===== src/rtl/fpga_status_led_ctrl.sv =====
// Board status LED controller: per-LED OFF/ON/heartbeat/exit modes driven by a
// free-running prescaler and a one-shot exit latch that blinks a count code on failure.
module fpga_status_led_ctrl #(
    parameter int NUM_LEDS   = 4,
    parameter int PRESCALE_W = 27,
    parameter int TICK_W     = 24,
    parameter int CODE_W     = 4,
    parameter int GAP_TICKS  = 4
) (
    input  logic                  clk_i,
    input  logic                  rst_i,
    input  logic [2*NUM_LEDS-1:0] mode_i,
    input  logic                  exit_valid_i,
    input  logic [31:0]           exit_value_i,
    output logic [NUM_LEDS-1:0]   led_o,
    output logic                  tick_o,
    output logic                  exit_done_o,
    output logic                  exit_pass_o,
    output logic [31:0]           exit_code_o
);

    typedef enum logic [2:0] {
        S_IDLE,
        S_PASS,
        S_F_ON,
        S_F_OFF,
        S_F_GAP
    } state_t;

    typedef enum logic [1:0] {
        MODE_OFF       = 2'd0,
        MODE_ON        = 2'd1,
        MODE_HEARTBEAT = 2'd2,
        MODE_EXIT      = 2'd3
    } led_mode_t;

    localparam int CNT_W = CODE_W + 1;
    localparam int GAP_W = (GAP_TICKS > 1) ? $clog2(GAP_TICKS) : 1;

    typedef logic [CNT_W-1:0]      cnt_t;
    typedef logic [GAP_W-1:0]      gap_t;
    typedef logic [PRESCALE_W-1:0] presc_t;

    localparam gap_t   GAP_LOAD     = gap_t'(GAP_TICKS - 1);
    localparam presc_t PRESCALE_ONE = presc_t'(1);

    presc_t                prescale;
    state_t                state;
    cnt_t                  blink_rem;
    gap_t                  gap_rem;
    logic                  exit_level;
    logic [NUM_LEDS-1:0]   led_next;

    // Pulses remaining after the current one; a zero code field with a nonzero
    // value means the full 2^CODE_W pulses.
    function automatic cnt_t blink_load(input logic [CODE_W-1:0] code);
        cnt_t n;
        n = (code == '0) ? (cnt_t'(1) << CODE_W) : {1'b0, code};
        return n - cnt_t'(1);
    endfunction

    // NOTE: clocked state uses non-blocking assignments so every register
    // samples pre-edge values regardless of block ordering.
    always_ff @(posedge clk_i) begin
        if (rst_i) begin
            prescale <= '0;
        end else begin
            prescale <= prescale + PRESCALE_ONE;
        end
    end

    assign tick_o = &prescale[TICK_W-1:0];

    // NOTE: every register, including the counters, is cleared by reset so a
    // mid-blink reset leaves no stale count behind.
    always_ff @(posedge clk_i) begin
        if (rst_i) begin
            state       <= S_IDLE;
            blink_rem   <= '0;
            gap_rem     <= '0;
            exit_done_o <= 1'b0;
            exit_pass_o <= 1'b0;
            exit_code_o <= '0;
        end else begin
            case (state)
                S_IDLE: begin
                    // The latch is immediate; it does not wait for a tick.
                    if (exit_valid_i) begin
                        exit_code_o <= exit_value_i;
                        exit_done_o <= 1'b1;
                        exit_pass_o <= (exit_value_i == 32'd0);
                        if (exit_value_i == 32'd0) begin
                            state <= S_PASS;
                        end else begin
                            state     <= S_F_ON;
                            blink_rem <= blink_load(exit_value_i[CODE_W-1:0]);
                        end
                    end
                end
                S_PASS: begin
                    state <= S_PASS;
                end
                S_F_ON: begin
                    if (tick_o) begin
                        state <= S_F_OFF;
                    end
                end
                S_F_OFF: begin
                    if (tick_o) begin
                        if (blink_rem != '0) begin
                            state     <= S_F_ON;
                            blink_rem <= blink_rem - cnt_t'(1);
                        end else begin
                            state   <= S_F_GAP;
                            gap_rem <= GAP_LOAD;
                        end
                    end
                end
                S_F_GAP: begin
                    if (tick_o) begin
                        if (gap_rem != '0) begin
                            gap_rem <= gap_rem - gap_t'(1);
                        end else begin
                            state     <= S_F_ON;
                            blink_rem <= blink_load(exit_code_o[CODE_W-1:0]);
                        end
                    end
                end
                default: begin
                    state <= S_IDLE;
                end
            endcase
        end
    end

    assign exit_level = (state == S_PASS) || (state == S_F_ON);

    // NOTE: led_next gets a default before the loop so no path through the
    // case leaves it unassigned, which would infer a latch.
    always_comb begin
        led_next = '0;
        for (int i = 0; i < NUM_LEDS; i++) begin
            case (led_mode_t'(mode_i[2*i +: 2]))
                MODE_OFF:       led_next[i] = 1'b0;
                MODE_ON:        led_next[i] = 1'b1;
                MODE_HEARTBEAT: led_next[i] = prescale[PRESCALE_W-1];
                MODE_EXIT:      led_next[i] = exit_level;
                default:        led_next[i] = 1'b0;
            endcase
        end
    end

    always_ff @(posedge clk_i) begin
        if (rst_i) begin
            led_o <= '0;
        end else begin
            led_o <= led_next;
        end
    end

endmodule


===== config.mk =====
export PLATFORM = ihp-sg13g2
export DESIGN_NAME = fpga_status_led_ctrl
export DESIGN_NICKNAME = d
export VERILOG_FILES = /design/src/rtl/fpga_status_led_ctrl.sv
export SDC_FILE = /design/constraint.sdc
export NUM_CORES = 1
export LEC_CHECK = 0
export ABC_AREA = 0
export BUFFER_PORTS_ARGS = -buffer_cell sg13g2_buf_2
export CAP_MARGIN = 15
export CORE_MARGIN = 20
export CORE_UTILIZATION = 40
export DETAILED_ROUTE_END_ITERATION = 7
export PLACE_DENSITY_LB_ADDON = 0.12
export SYNTH_ARGS = -nofsm -noshare
export SYNTH_HDL_FRONTEND = slang
export SYNTH_SLANG_ARGS = --single-unit

===== constraint.sdc =====
create_clock -name clk_i -period 1.4 [get_ports clk_i]
set_input_delay 0.14 -clock clk_i [delete_from_list [all_inputs] [get_ports clk_i]]
set_output_delay 0.14 -clock clk_i [all_outputs]
set_load 0.02 [all_outputs]

==> impl_metrics.env, run 1 <==
export IMPL_status="finished with violations"
export IMPL_seq_area_frac_synth=0.5303
export IMPL_rsz0062_at_grt="yes"
export IMPL_ctsLongestPathBuffers=2
export IMPL_yosysUniqueCellTypes=34
export IMPL_nWellTaps=0
export IMPL_drt_total_wl_mm=14.43
export IMPL_peakVddDrop_mv=12.03
export IMPL_core_area_mm2=0.01684
export IMPL_worst_pin_slew_ps=241.3
export IMPL_drt_first_pass_iters=5
export IMPL_setup_violations_final=1
export IMPL_yosys_warnings=1
export IMPL_gp_congestion=0.5503
export IMPL_crit_path_start_kind="flip-flop"
export IMPL_die_y_um=171.6
export IMPL_finalHoldViolCount=0
export IMPL_grt_pass1_vias=3647
export IMPL_synth_area_leaders="dfrbpq_1 (53%), nand2_1 (9.8%), a21oi_1 (6.0%)"
export IMPL_vias_per_cell=5.118
export IMPL_antenna_found_initial=0
export IMPL_power_density_mw_per_mm2=523.0
export IMPL_postSynthCellCount=430
export IMPL_root_buffer="buf_4"
export IMPL_dieArea_mm2=0.02945
export IMPL_clk_latency_ps=330
export IMPL_worstPathRequired_ps=1260
export IMPL_numCtsBuffers=17
export IMPL_clock_skew_final_ps=4.365
export IMPL_initial_core_util=0.4114
export IMPL_failed_checks="max-fanout violations, negative setup slack"
export IMPL_drtIter0Drc=142
export IMPL_maxSlewHeadroom=0.9037
export IMPL_crit_arrival_ps=1300
export IMPL_syn_to_final_growth_pct=41.42
export IMPL_cp_max_fo=2
export IMPL_maxCapViolCount=0
export IMPL_drc=0
export IMPL_grt_start_max_net_pins=17
export IMPL_syn_avg_cell_area_um2=16.11
export IMPL_min_period_ps=1442
export IMPL_grt_pass1_wl_mm=22.40
export IMPL_cts_sinks=75
export IMPL_synth_top_cell_area_share=0.5303
export IMPL_post_route_util=0.5819
export IMPL_nNetsFinal=742
export IMPL_io_pins=82
export IMPL_yosys_most_used_dff="dfrbpq_1"
export IMPL_hold_path_class="in -> reg"
export IMPL_syn_area_mm2=0.006929
export IMPL_die_w_um=171.6
export IMPL_grt_usage=0.06661
export IMPL_finalMaxSlewViolations=0
export IMPL_drv_fanout=1
export IMPL_worst_setup_path_type="reg -> out"
export IMPL_synth_seq_cells=75
export IMPL_holdWs_ps=18.59
export IMPL_drive_above_1_share=0.1882
export IMPL_antenna_left=0
export IMPL_portBuffers=81
export IMPL_synth_top_area_cell="dfrbpq_1"
export IMPL_wl_per_cell_um=20.26
export IMPL_diodes=0
export IMPL_period_share=1.030
export IMPL_path_clk_slew_ps=40
export IMPL_htreeDepth=4
export IMPL_end_kind="primary output"
export IMPL_cts_tree="done"
export IMPL_power_leakage_nw=490.8
export IMPL_hpwl_mm=10.83
export IMPL_fmax_mhz=693.5
export IMPL_route_vias_total=3644
export IMPL_num_rows=34
export IMPL_grt_overflow_total=0
export IMPL_setup_ws_ps=-41.87
-- flip-flops by register name, indices dropped and copies added (netlist names) --
signal       flops
exit_code_o     32
prescale        27
blink_rem        5
led_o            4
state            3
gap_rem          2
exit_done_o      1
exit_pass_o      1
-- power breakdown --
| group | internal (mW) | switching, mW | total (mW) |
|---|---|---|---|
| clock network | 0.950 | 0.589 | 1.54 |
| registers | 3.01 | 0.0358 | 3.05 |
| logic | 0.252 | 0.284 | 0.537 |
-- layer usage --
layer   up-vias  global-route usage  routed length (um)
Metal5        -                   0                   0
Metal4        0                   0                 434
Metal3       79              0.1001                5905
Metal2     1565              0.1751                8087
Metal1     2000                   -                   -
-- cell usage in the layout, fill, tap and decap left out, drive strengths merged --
cell / Yosys / routed
a22oi: 7 / 7
nand4: 7 / 7
xnor2: 12 / 12
mux2: 3 / 3
inv: 7 / 12
nor2b: 11 / 11
nor4: 9 / 9
or3: 1 / 1
or2: 2 / 2
and2: 7 / 7
nor2: 46 / 46
and3: 3 / 3
nand3: 9 / 9
nand2: 94 / 94
nor3: 7 / 7
and4: 1 / 1
a221oi: 6 / 6
o21ai: 18 / 18
tiehi: 1 / 75
xor2: 16 / 16
dfrbpq: 75 / 75
nand3b: 3 / 3
a21oi: 46 / 46
buf: 23 / 194
a21o: 5 / 5
nand2b: 7 / 7
dlygate4sd3: 0 / 32
or4: 4 / 4
-- final cells by class --
class | instances | area (um2)
Clock buffer | 27 | 464.5
Sequential cell | 75 | 3689
Tie cell | 75 | 544.3
Timing Repair Buffer | 199 | 1961
Inverter | 7 | 41.73
Clock inverter | 5 | 27.22
Multi-Input combinational cell | 324 | 3072
Fill cell | 937 | 7042
-- through the flow --
stage / setup slack, ps / setup TNS [ps] / total power [mW] / cell area [um2] / std cells
final: -41.87 / -41.87 / 5.125 / 9800 / 712
after global placement: -57.03 / -217.1 / 3.521 / 8548 / 630
after floorplan: -48.88 / -148.8 / 3.328 / 7468 / 504
after CTS: -65.02 / -65.02 / 5.142 / 9702 / 706
after detailed placement: -98.41 / -420.5 / 3.527 / 8548 / 630
after global routing: -157.6 / -695.9 / 5.310 / 9800 / 712
-- cells in the mapped netlist (all sizes together), types with 9 or more instances --
master / instances
xnor2: 12
nand3: 9
nand2: 94
nor2: 46
o21ai: 18
nor4: 9
a21oi: 46
nor2b: 11
buf: 23
xor2: 16
dfrbpq: 75
-- logic make-up after synthesis --
family                    share of synthesized area
xor gates and xnor gates                    0.05866
and+or+nand+nor                              0.2543
DFF                                          0.5303
other                                      0.001047
muxes                                      0.007856
buffers and inverters                       0.03142
AOI/OAI and AO/OA                            0.1165
-- worst max-delay path, cell delays in order (launching register included) --
cell	delay, ps
dfrbpq_2	190
and2_1	90
and4_2	190
nand4_1	140
buf_2	120
nor2_2	70
buf_2	100
buf_8	80
-- final timing paths --
path | slack [ps] | start | depth (start not counted) | to
setup / recovery | -40 | prescale[11]$_SDFF_PP0_ | 7 | tick_o
hold / removal | 20 | exit_value_i[3] | 3 | exit_code_o[3]$_SDFFE_PP0P_
setup reg to reg | 20 | state[1]$_SDFFE_PP0P_ | 9 | blink_rem[1]$_SDFFE_PP0P_
hold reg to reg | 290 | exit_done_o$_SDFFE_PP0P_ | 2 | exit_done_o$_SDFFE_PP0P_
-- what timing repair did --
item / CTS / global route
hold endpoints to repair: 29 / 2
hold buffers: 30 / 2
setup endpoints to repair: 8 / 17
gates resized for setup: 14 / 9
setup buffers: 15 / 8
pin swaps: 7 / 6
Power figures use the tool's default switching activity.
==> run 2, diff against run 1 <==
Settings changed: ABC_AREA 0 to unset, BUFFER_PORTS_ARGS -buffer_cell sg13g2_buf_2 to unset, DONT_BUFFER_PORTS set to 1.
Clock period 1.4 ns to 1.3 ns, I/O delays scaled along.
==> run 2 against run 1 <==
Net effect:
- the run ends with negative hold slack, max-fanout violations, negative setup slack unresolved
- wire length increased by 2.4%
- hold slack got worse by 21 ps
- count of clock-buffer cells in the layout unchanged
- register-to-register slack got worse by 210 ps
- combinational power decreased by 12%
- die area unchanged
- utilization decreased by 1.9 points
- largest cell class unchanged
==> impl_metrics.env, run 2 (same netlist as run 1, synthesis figures left out) <==
export IMPL_power_internal_mw=4.509
export IMPL_antenna_left=0
export IMPL_power_density_mw_per_mm2=579.7
export IMPL_clock_skew_final_ps=5.076
export IMPL_finalMaxSlewViolations=0
export IMPL_wl_per_cell_um=22.62
export IMPL_post_route_util=0.5626
export IMPL_fill_cells=920
export IMPL_root_buffer="buf_4"
export IMPL_end_kind="flip-flop"
export IMPL_status="finished with violations"
export IMPL_path_clk_slew_ps=40
export IMPL_crit_path_start_kind="flip-flop"
export IMPL_hold_path_class="in -> reg"
export IMPL_largest_register_ffs=32
export IMPL_maxSlewHeadroom=0.8976
export IMPL_grt_pass1_vias=3360
export IMPL_initial_core_util=0.4114
export IMPL_hpwl_mm=10.22
export IMPL_min_period_ps=1489
export IMPL_htreeDepth=4
export IMPL_drive_above_1_share=0.08729
export IMPL_cp_max_fo=2
export IMPL_nWellTaps=0
export IMPL_p_sw_mw=0.9832
export IMPL_seqPwrFrac=0.606
export IMPL_portBuffers=0
export IMPL_grt_overflow_total=0
export IMPL_maxCapViolCount=0
export IMPL_ctsLongestPathBuffers=2
export IMPL_slowest_delay_ps=370
export IMPL_route_vias_total=3553
export IMPL_setup_ws_ps=-188.6
export IMPL_failed_checks="negative hold slack, max-fanout violations, negative setup slack"
export IMPL_finalHoldViolCount=1
export IMPL_grt_usage=0.06336
export IMPL_dieArea_mm2=0.02945
export IMPL_timing_critical_path_mode_cell="buf_1"
export IMPL_cts_sinks=75
export IMPL_drv_fanout=2
export IMPL_multiInputGateArea_mm2=0.003070
export IMPL_fin_cells=653
export IMPL_layout_commonest_cell="nand2_1"
export IMPL_cp_cell_sequence="buf_1, buf_1, buf_1, buf_1, buf_1, buf_1, buf_1, buf_2, nand3_1, xor2_1, nor2_1, dlygate4sd3_1"
export IMPL_syn_to_final_growth_pct=36.74
export IMPL_numPlacedInstances=557
export IMPL_diodes=0
export IMPL_reg_largest_list="exit_code_o x32, prescale x27, blink_rem x5"
export IMPL_die_y_um=171.6
export IMPL_cts_tree="done"
export IMPL_clockPowerShare=0.308
export IMPL_worst_setup_path_type="reg -> reg"
export IMPL_drt_first_pass_iters=4
export IMPL_gp_congestion=0.5039
export IMPL_slowest_stage="dlygate4sd3_1"
export IMPL_top_register="exit_code_o"
export IMPL_io_pins=82
export IMPL_antenna_found_initial=0
export IMPL_rsz0062_at_grt="yes"
export IMPL_power_leakage_nw=517.6
export IMPL_crit_arrival_ps=1700
export IMPL_drt_total_wl_mm=14.77
export IMPL_switching_share=0.1790
export IMPL_register_area_mm2=0.003681
export IMPL_drc=0
export IMPL_clk_latency_ps=330
export IMPL_fmax_mhz=671.8
export IMPL_grt_pass1_wl_mm=21.02
export IMPL_final_cell_mix="nand2_1 (91), buf_1 (77), tiehi (75)"
export IMPL_num_rows=34
export IMPL_numCtsBuffers=17
export IMPL_worst_pin_slew_ps=256.7
export IMPL_holdWs_ps=-2.766
export IMPL_grt_start_max_net_pins=80
export IMPL_nNetsFinal=683
export IMPL_core_area_mm2=0.01684
export IMPL_power_mw=5.492
export IMPL_period_share=1.145
export IMPL_worstPathRequired_ps=1510
export IMPL_drtIter0Drc=182
export IMPL_power_frac_comb=0.087
export IMPL_peakVddDrop_mv=6.709
export IMPL_vias_per_cell=5.441
export IMPL_die_w_um=171.6
export IMPL_setup_violations_final=19
-- run 2: worst paths after layout --
check	startpoint	endpoint	slack, ps	cells past startpoint
worst max-delay path	prescale[2]$_SDFF_PP0_	prescale[3]$_SDFF_PP0_	-190	12
worst min-delay path	mode_i[1]	led_o[0]$_SDFF_PP0_	-3	3
worst max register to register	prescale[2]$_SDFF_PP0_	prescale[3]$_SDFF_PP0_	-190	12
worst min register to register	gap_rem[1]$_SDFFE_PP0P_	gap_rem[1]$_SDFFE_PP0P_	320	2
-- run 2: layout make-up --
cell class,count,area share
repair buffers,140,0.1739
clock inverters,5,0.002872
flip-flops and latches,75,0.3885
tie cells,75,0.05745
clock buffers,27,0.04902
inverters,7,0.004213
multi-input cells,324,0.3240
-- run 2: what timing repair did --
action / in CTS / in global routing
setup buffers: 3 / 9
resized for setup: 7 / 11
endpoints found under the setup margin: 17 / 57
hold buffers: 16 / 38
endpoints found under the hold margin: 74 / 62
pin swaps: 4 / 4
-- run 2: power groups by stage --
| stage | Sequential (mW) | Clock (mW) | Combinational [mW] |
|---|---|---|---|
| after floorplan | 3.34 | 0 | 0.242 |
| after global placement | 3.36 | 0 | 0.326 |
| after detailed placement | 3.36 | 0 | 0.334 |
| after CTS | 3.33 | 1.74 | 0.361 |
| after global routing | 3.33 | 1.84 | 0.525 |
| final | 3.33 | 1.69 | 0.475 |
-- run 2: metrics by stage --
step | setup TNS (ps) | instance area, um2 | hold WS [ps] | setup slack, ps
after global routing | -4420 | 9475 | 9.646 | -301.1
after floorplan | -1176 | 7477 | 235.8 | -148.9
final | -1326 | 9475 | -2.766 | -188.6
after detailed placement | -959.7 | 7923 | 217.0 | -139.4
after CTS | -1748 | 8724 | -142.2 | -189.2
after global placement | -413.8 | 7923 | 216.4 | -85.42
-- run 2: worst max-delay path, delay by kind of cell, from the launching register on --
kind / cells / cell delay [ps]
buffers and inverters: 9 / 900
AND/OR/NAND/NOR: 2 / 160
XOR/XNOR: 1 / 120
flip-flops: 1 / 190
-- run 2: metal layers --
metal | track usage | routed length (um)
Metal2 | 0.1621 | 8216
Metal3 | 0.09867 | 6056
Metal4 | 0 | 497
Metal5 | 0 | 0
==> run 3, diff against run 2 <==
Settings changed: CORE_MARGIN 20 to 25, CORE_UTILIZATION 40 to 56.
==> run 3 against run 2 <==
Net effect:
- the run still ends with negative hold slack, max-fanout violations, negative setup slack unresolved
- clock power about the same
- clock skew decreased by 1.3 ps
- die area decreased by 12%
- first-iteration DRC count increased by 27%
- power decreased by 0.35%
- non-clock buffer count decreased by 11
- final cell count decreased by 1.7%
- global-route usage increased by 0.89 points
- hold slack got worse by 5.4 ps
- sequential power about the same
- register-to-register slack improved by 40 ps
- sequential share of layout area increased by 0.30 points
- critical path type is now reg -> out
- highest routed layer unchanged
==> impl_metrics.env, run 3 (same netlist as run 1, synthesis figures left out) <==
export IMPL_cp_cell_sequence="nand4_1, nor3_2, nand4_1, buf_4, nor2_2, buf_2, buf_8"
export IMPL_power_leakage_nw=234.8
export IMPL_largest_register_ffs=32
export IMPL_crit_cells=7
export IMPL_slowest_stage="dfrbpq_2"
export IMPL_power_internal_mw=4.505
export IMPL_cts_sinks=75
export IMPL_placed_area_mm2=0.007835
export IMPL_layout_commonest_cell="nand2_1"
export IMPL_period_share=1.122
export IMPL_power_frac_comb=0.086
export IMPL_timing_critical_path_buf_inv=3
export IMPL_num_rows=29
export IMPL_crit_path_start_kind="flip-flop"
export IMPL_nWellTaps=0
export IMPL_holdWs_ps=-8.213
export IMPL_post_route_util=0.7766
export IMPL_grt_pass1_vias=3350
export IMPL_wl_per_cell_um=22.99
export IMPL_syn_to_final_growth_pct=35.64
export IMPL_worst_setup_path_type="reg -> out"
export IMPL_setup_violations_final=15
export IMPL_crit_arrival_ps=1330
export IMPL_clockPowerShare=0.306
export IMPL_die_y_um=161.2
export IMPL_peakVddDrop_mv=5.075
export IMPL_crit_path_start="prescale[0]$_SDFF_PP0_"
export IMPL_crit_path_end="tick_o"
export IMPL_finalHoldViolCount=1
export IMPL_grt_overflow_total=0
export IMPL_switching_share=0.1769
export IMPL_antenna_found_initial=0
export IMPL_cts_tree="done"
export IMPL_grt_usage=0.07225
export IMPL_core_area_mm2=0.01210
export IMPL_die_w_um=161.2
export IMPL_worstPathRequired_ps=1170
export IMPL_whs_path_depth=3
export IMPL_top_register="exit_code_o"
export IMPL_ctsLongestPathBuffers=2
export IMPL_numCtsBuffers=17
export IMPL_root_buffer="buf_4"
export IMPL_r2r_end="state[0]$_SDFFE_PP0P_"
export IMPL_drv_fanout=2
export IMPL_design_area_mm2=0.009399
export IMPL_fin_cells=642
export IMPL_final_cell_mix="nand2_1 (93), tiehi (75), dfrbpq_1 (72)"
export IMPL_hold_path_class="in -> reg"
export IMPL_critical_path_top_delay_family="simple AND/OR/NAND/NOR gates"
export IMPL_dieArea_mm2=0.02600
export IMPL_timing_critical_path_mode_cell="nand4_1"
export IMPL_grt_pass1_wl_mm=21.35
export IMPL_drc=0
export IMPL_htreeDepth=4
export IMPL_antenna_left=0
export IMPL_gp_congestion=0.5486
export IMPL_r2r_slack_ps=-150
export IMPL_drive_above_1_share=0.09346
export IMPL_maxSlewHeadroom=0.9005
export IMPL_r2r_start="prescale[0]$_SDFF_PP0_"
export IMPL_cp_max_fo=2
export IMPL_end_kind="primary output"
export IMPL_place_ws_ps=-145.3
export IMPL_rsz0062_at_grt="yes"
export IMPL_grt_start_max_net_pins=80
export IMPL_setup_ws_ps=-158.7
export IMPL_finalMaxSlewViolations=0
export IMPL_hpwl_mm=9.892
export IMPL_fmax_mhz=685.5
export IMPL_initial_core_util=0.5726
export IMPL_min_period_ps=1459
export IMPL_seqPwrFrac=0.608
export IMPL_drt_total_wl_mm=14.76
export IMPL_failed_checks="negative hold slack, max-fanout violations, negative setup slack"
export IMPL_io_pins=82
export IMPL_reg_largest_list="exit_code_o x32, prescale x27, blink_rem x5"
export IMPL_route_vias_total=3563
export IMPL_portBuffers=0
export IMPL_worst_pin_slew_ps=249.4
export IMPL_numPlacedInstances=548
export IMPL_drtIter0Drc=232
export IMPL_power_density_mw_per_mm2=582.4
export IMPL_vias_per_cell=5.550
export IMPL_diodes=0
export IMPL_status="finished with violations"
export IMPL_drt_first_pass_iters=4
export IMPL_p_sw_mw=0.9684
export IMPL_path_clk_slew_ps=30
export IMPL_nNetsFinal=672
export IMPL_clock_skew_final_ps=3.785
export IMPL_maxCapViolCount=0
export IMPL_clk_latency_ps=330
export IMPL_slowest_delay_ps=190
export IMPL_reg2reg_depth=9
[run 3: cell count changes in the layout (fill, tap and decap cells not counted), sizes merged]
| cell | previous run | this run |
|---|---|---|
| dlygate4sd2 | 1 | 0 |
| buf | 114 | 104 |
[run 3: worst register-to-register path: cells and delay by family, from the launching register on]
kind | cells | stage delay (ps)
AND/OR/NAND/NOR | 3 | 460
AO/OA/AOI/OAI | 3 | 330
buffers and inverters | 3 | 320
flip-flops | 1 | 190
[run 3: final cells by class]
type	instances	area, um2
Sequential cell	75	3680
Multi-Input combinational cell	324	3070
Fill cell	498	2703
Timing Repair Buffer	129	1571
Tie cell	75	544.3
Clock buffer	27	464.5
Inverter	7	41.73
Clock inverter	5	27.22
[run 3: per-layer routing]
layer | vias up | global-route usage | wire (um)
Metal1 | 1854 | - | -
Metal2 | 1598 | 0.1860 | 8058
Metal3 | 111 | 0.1115 | 6141
Metal4 | 0 | 0 | 557
Metal5 | - | 0 | 0
[run 3: stage by stage]
stage | power [mW] | hold WS, ps | setup TNS (ps)
4_1_cts | 5.389 | -130.8 | -927.5
6_report | 5.473 | -8.213 | -796.8
5_1_grt | 5.677 | 2.031 | -3346
2_1_floorplan | 3.584 | 235.8 | -1176
3_5_place_dp | 3.682 | 222.9 | -809.8
3_3_place_gp | 3.673 | 218.8 | -304.1
[run 3: power groups by stage]
stage | clock network [mW] | registers, mW | logic, mW
2_1_floorplan | 0 | 3.34 | 0.242
3_3_place_gp | 0 | 3.36 | 0.312
4_1_cts | 1.71 | 3.33 | 0.351
6_report | 1.67 | 3.33 | 0.471
3_5_place_dp | 0 | 3.36 | 0.318
5_1_grt | 1.82 | 3.34 | 0.521
[run 3: worst min-delay path by stage]
| stage | startpoint | end | slack, ps |
|---|---|---|---|
| global placement | rst_i | prescale[24]$_SDFF_PP0_ | 220 |
| global route | mode_i[7] | led_o[3]$_SDFF_PP0_ | 2 |
| detailed placement | rst_i | prescale[24]$_SDFF_PP0_ | 220 |
| finish | mode_i[7] | led_o[3]$_SDFF_PP0_ | -8 |
| CTS | rst_i | prescale[24]$_SDFF_PP0_ | -130 |
| floorplan | exit_value_i[0] | exit_code_o[0]$_SDFFE_PP0P_ | 240 |
[run 3: timing repair]
action                     in CTS  in global routing
setup buffers                   8                  3
hold buffers                   13                 40
pin swaps                       5                  8
setup endpoints to repair      14                 23
gates resized for setup        10                 12
hold endpoints to repair       74                 64
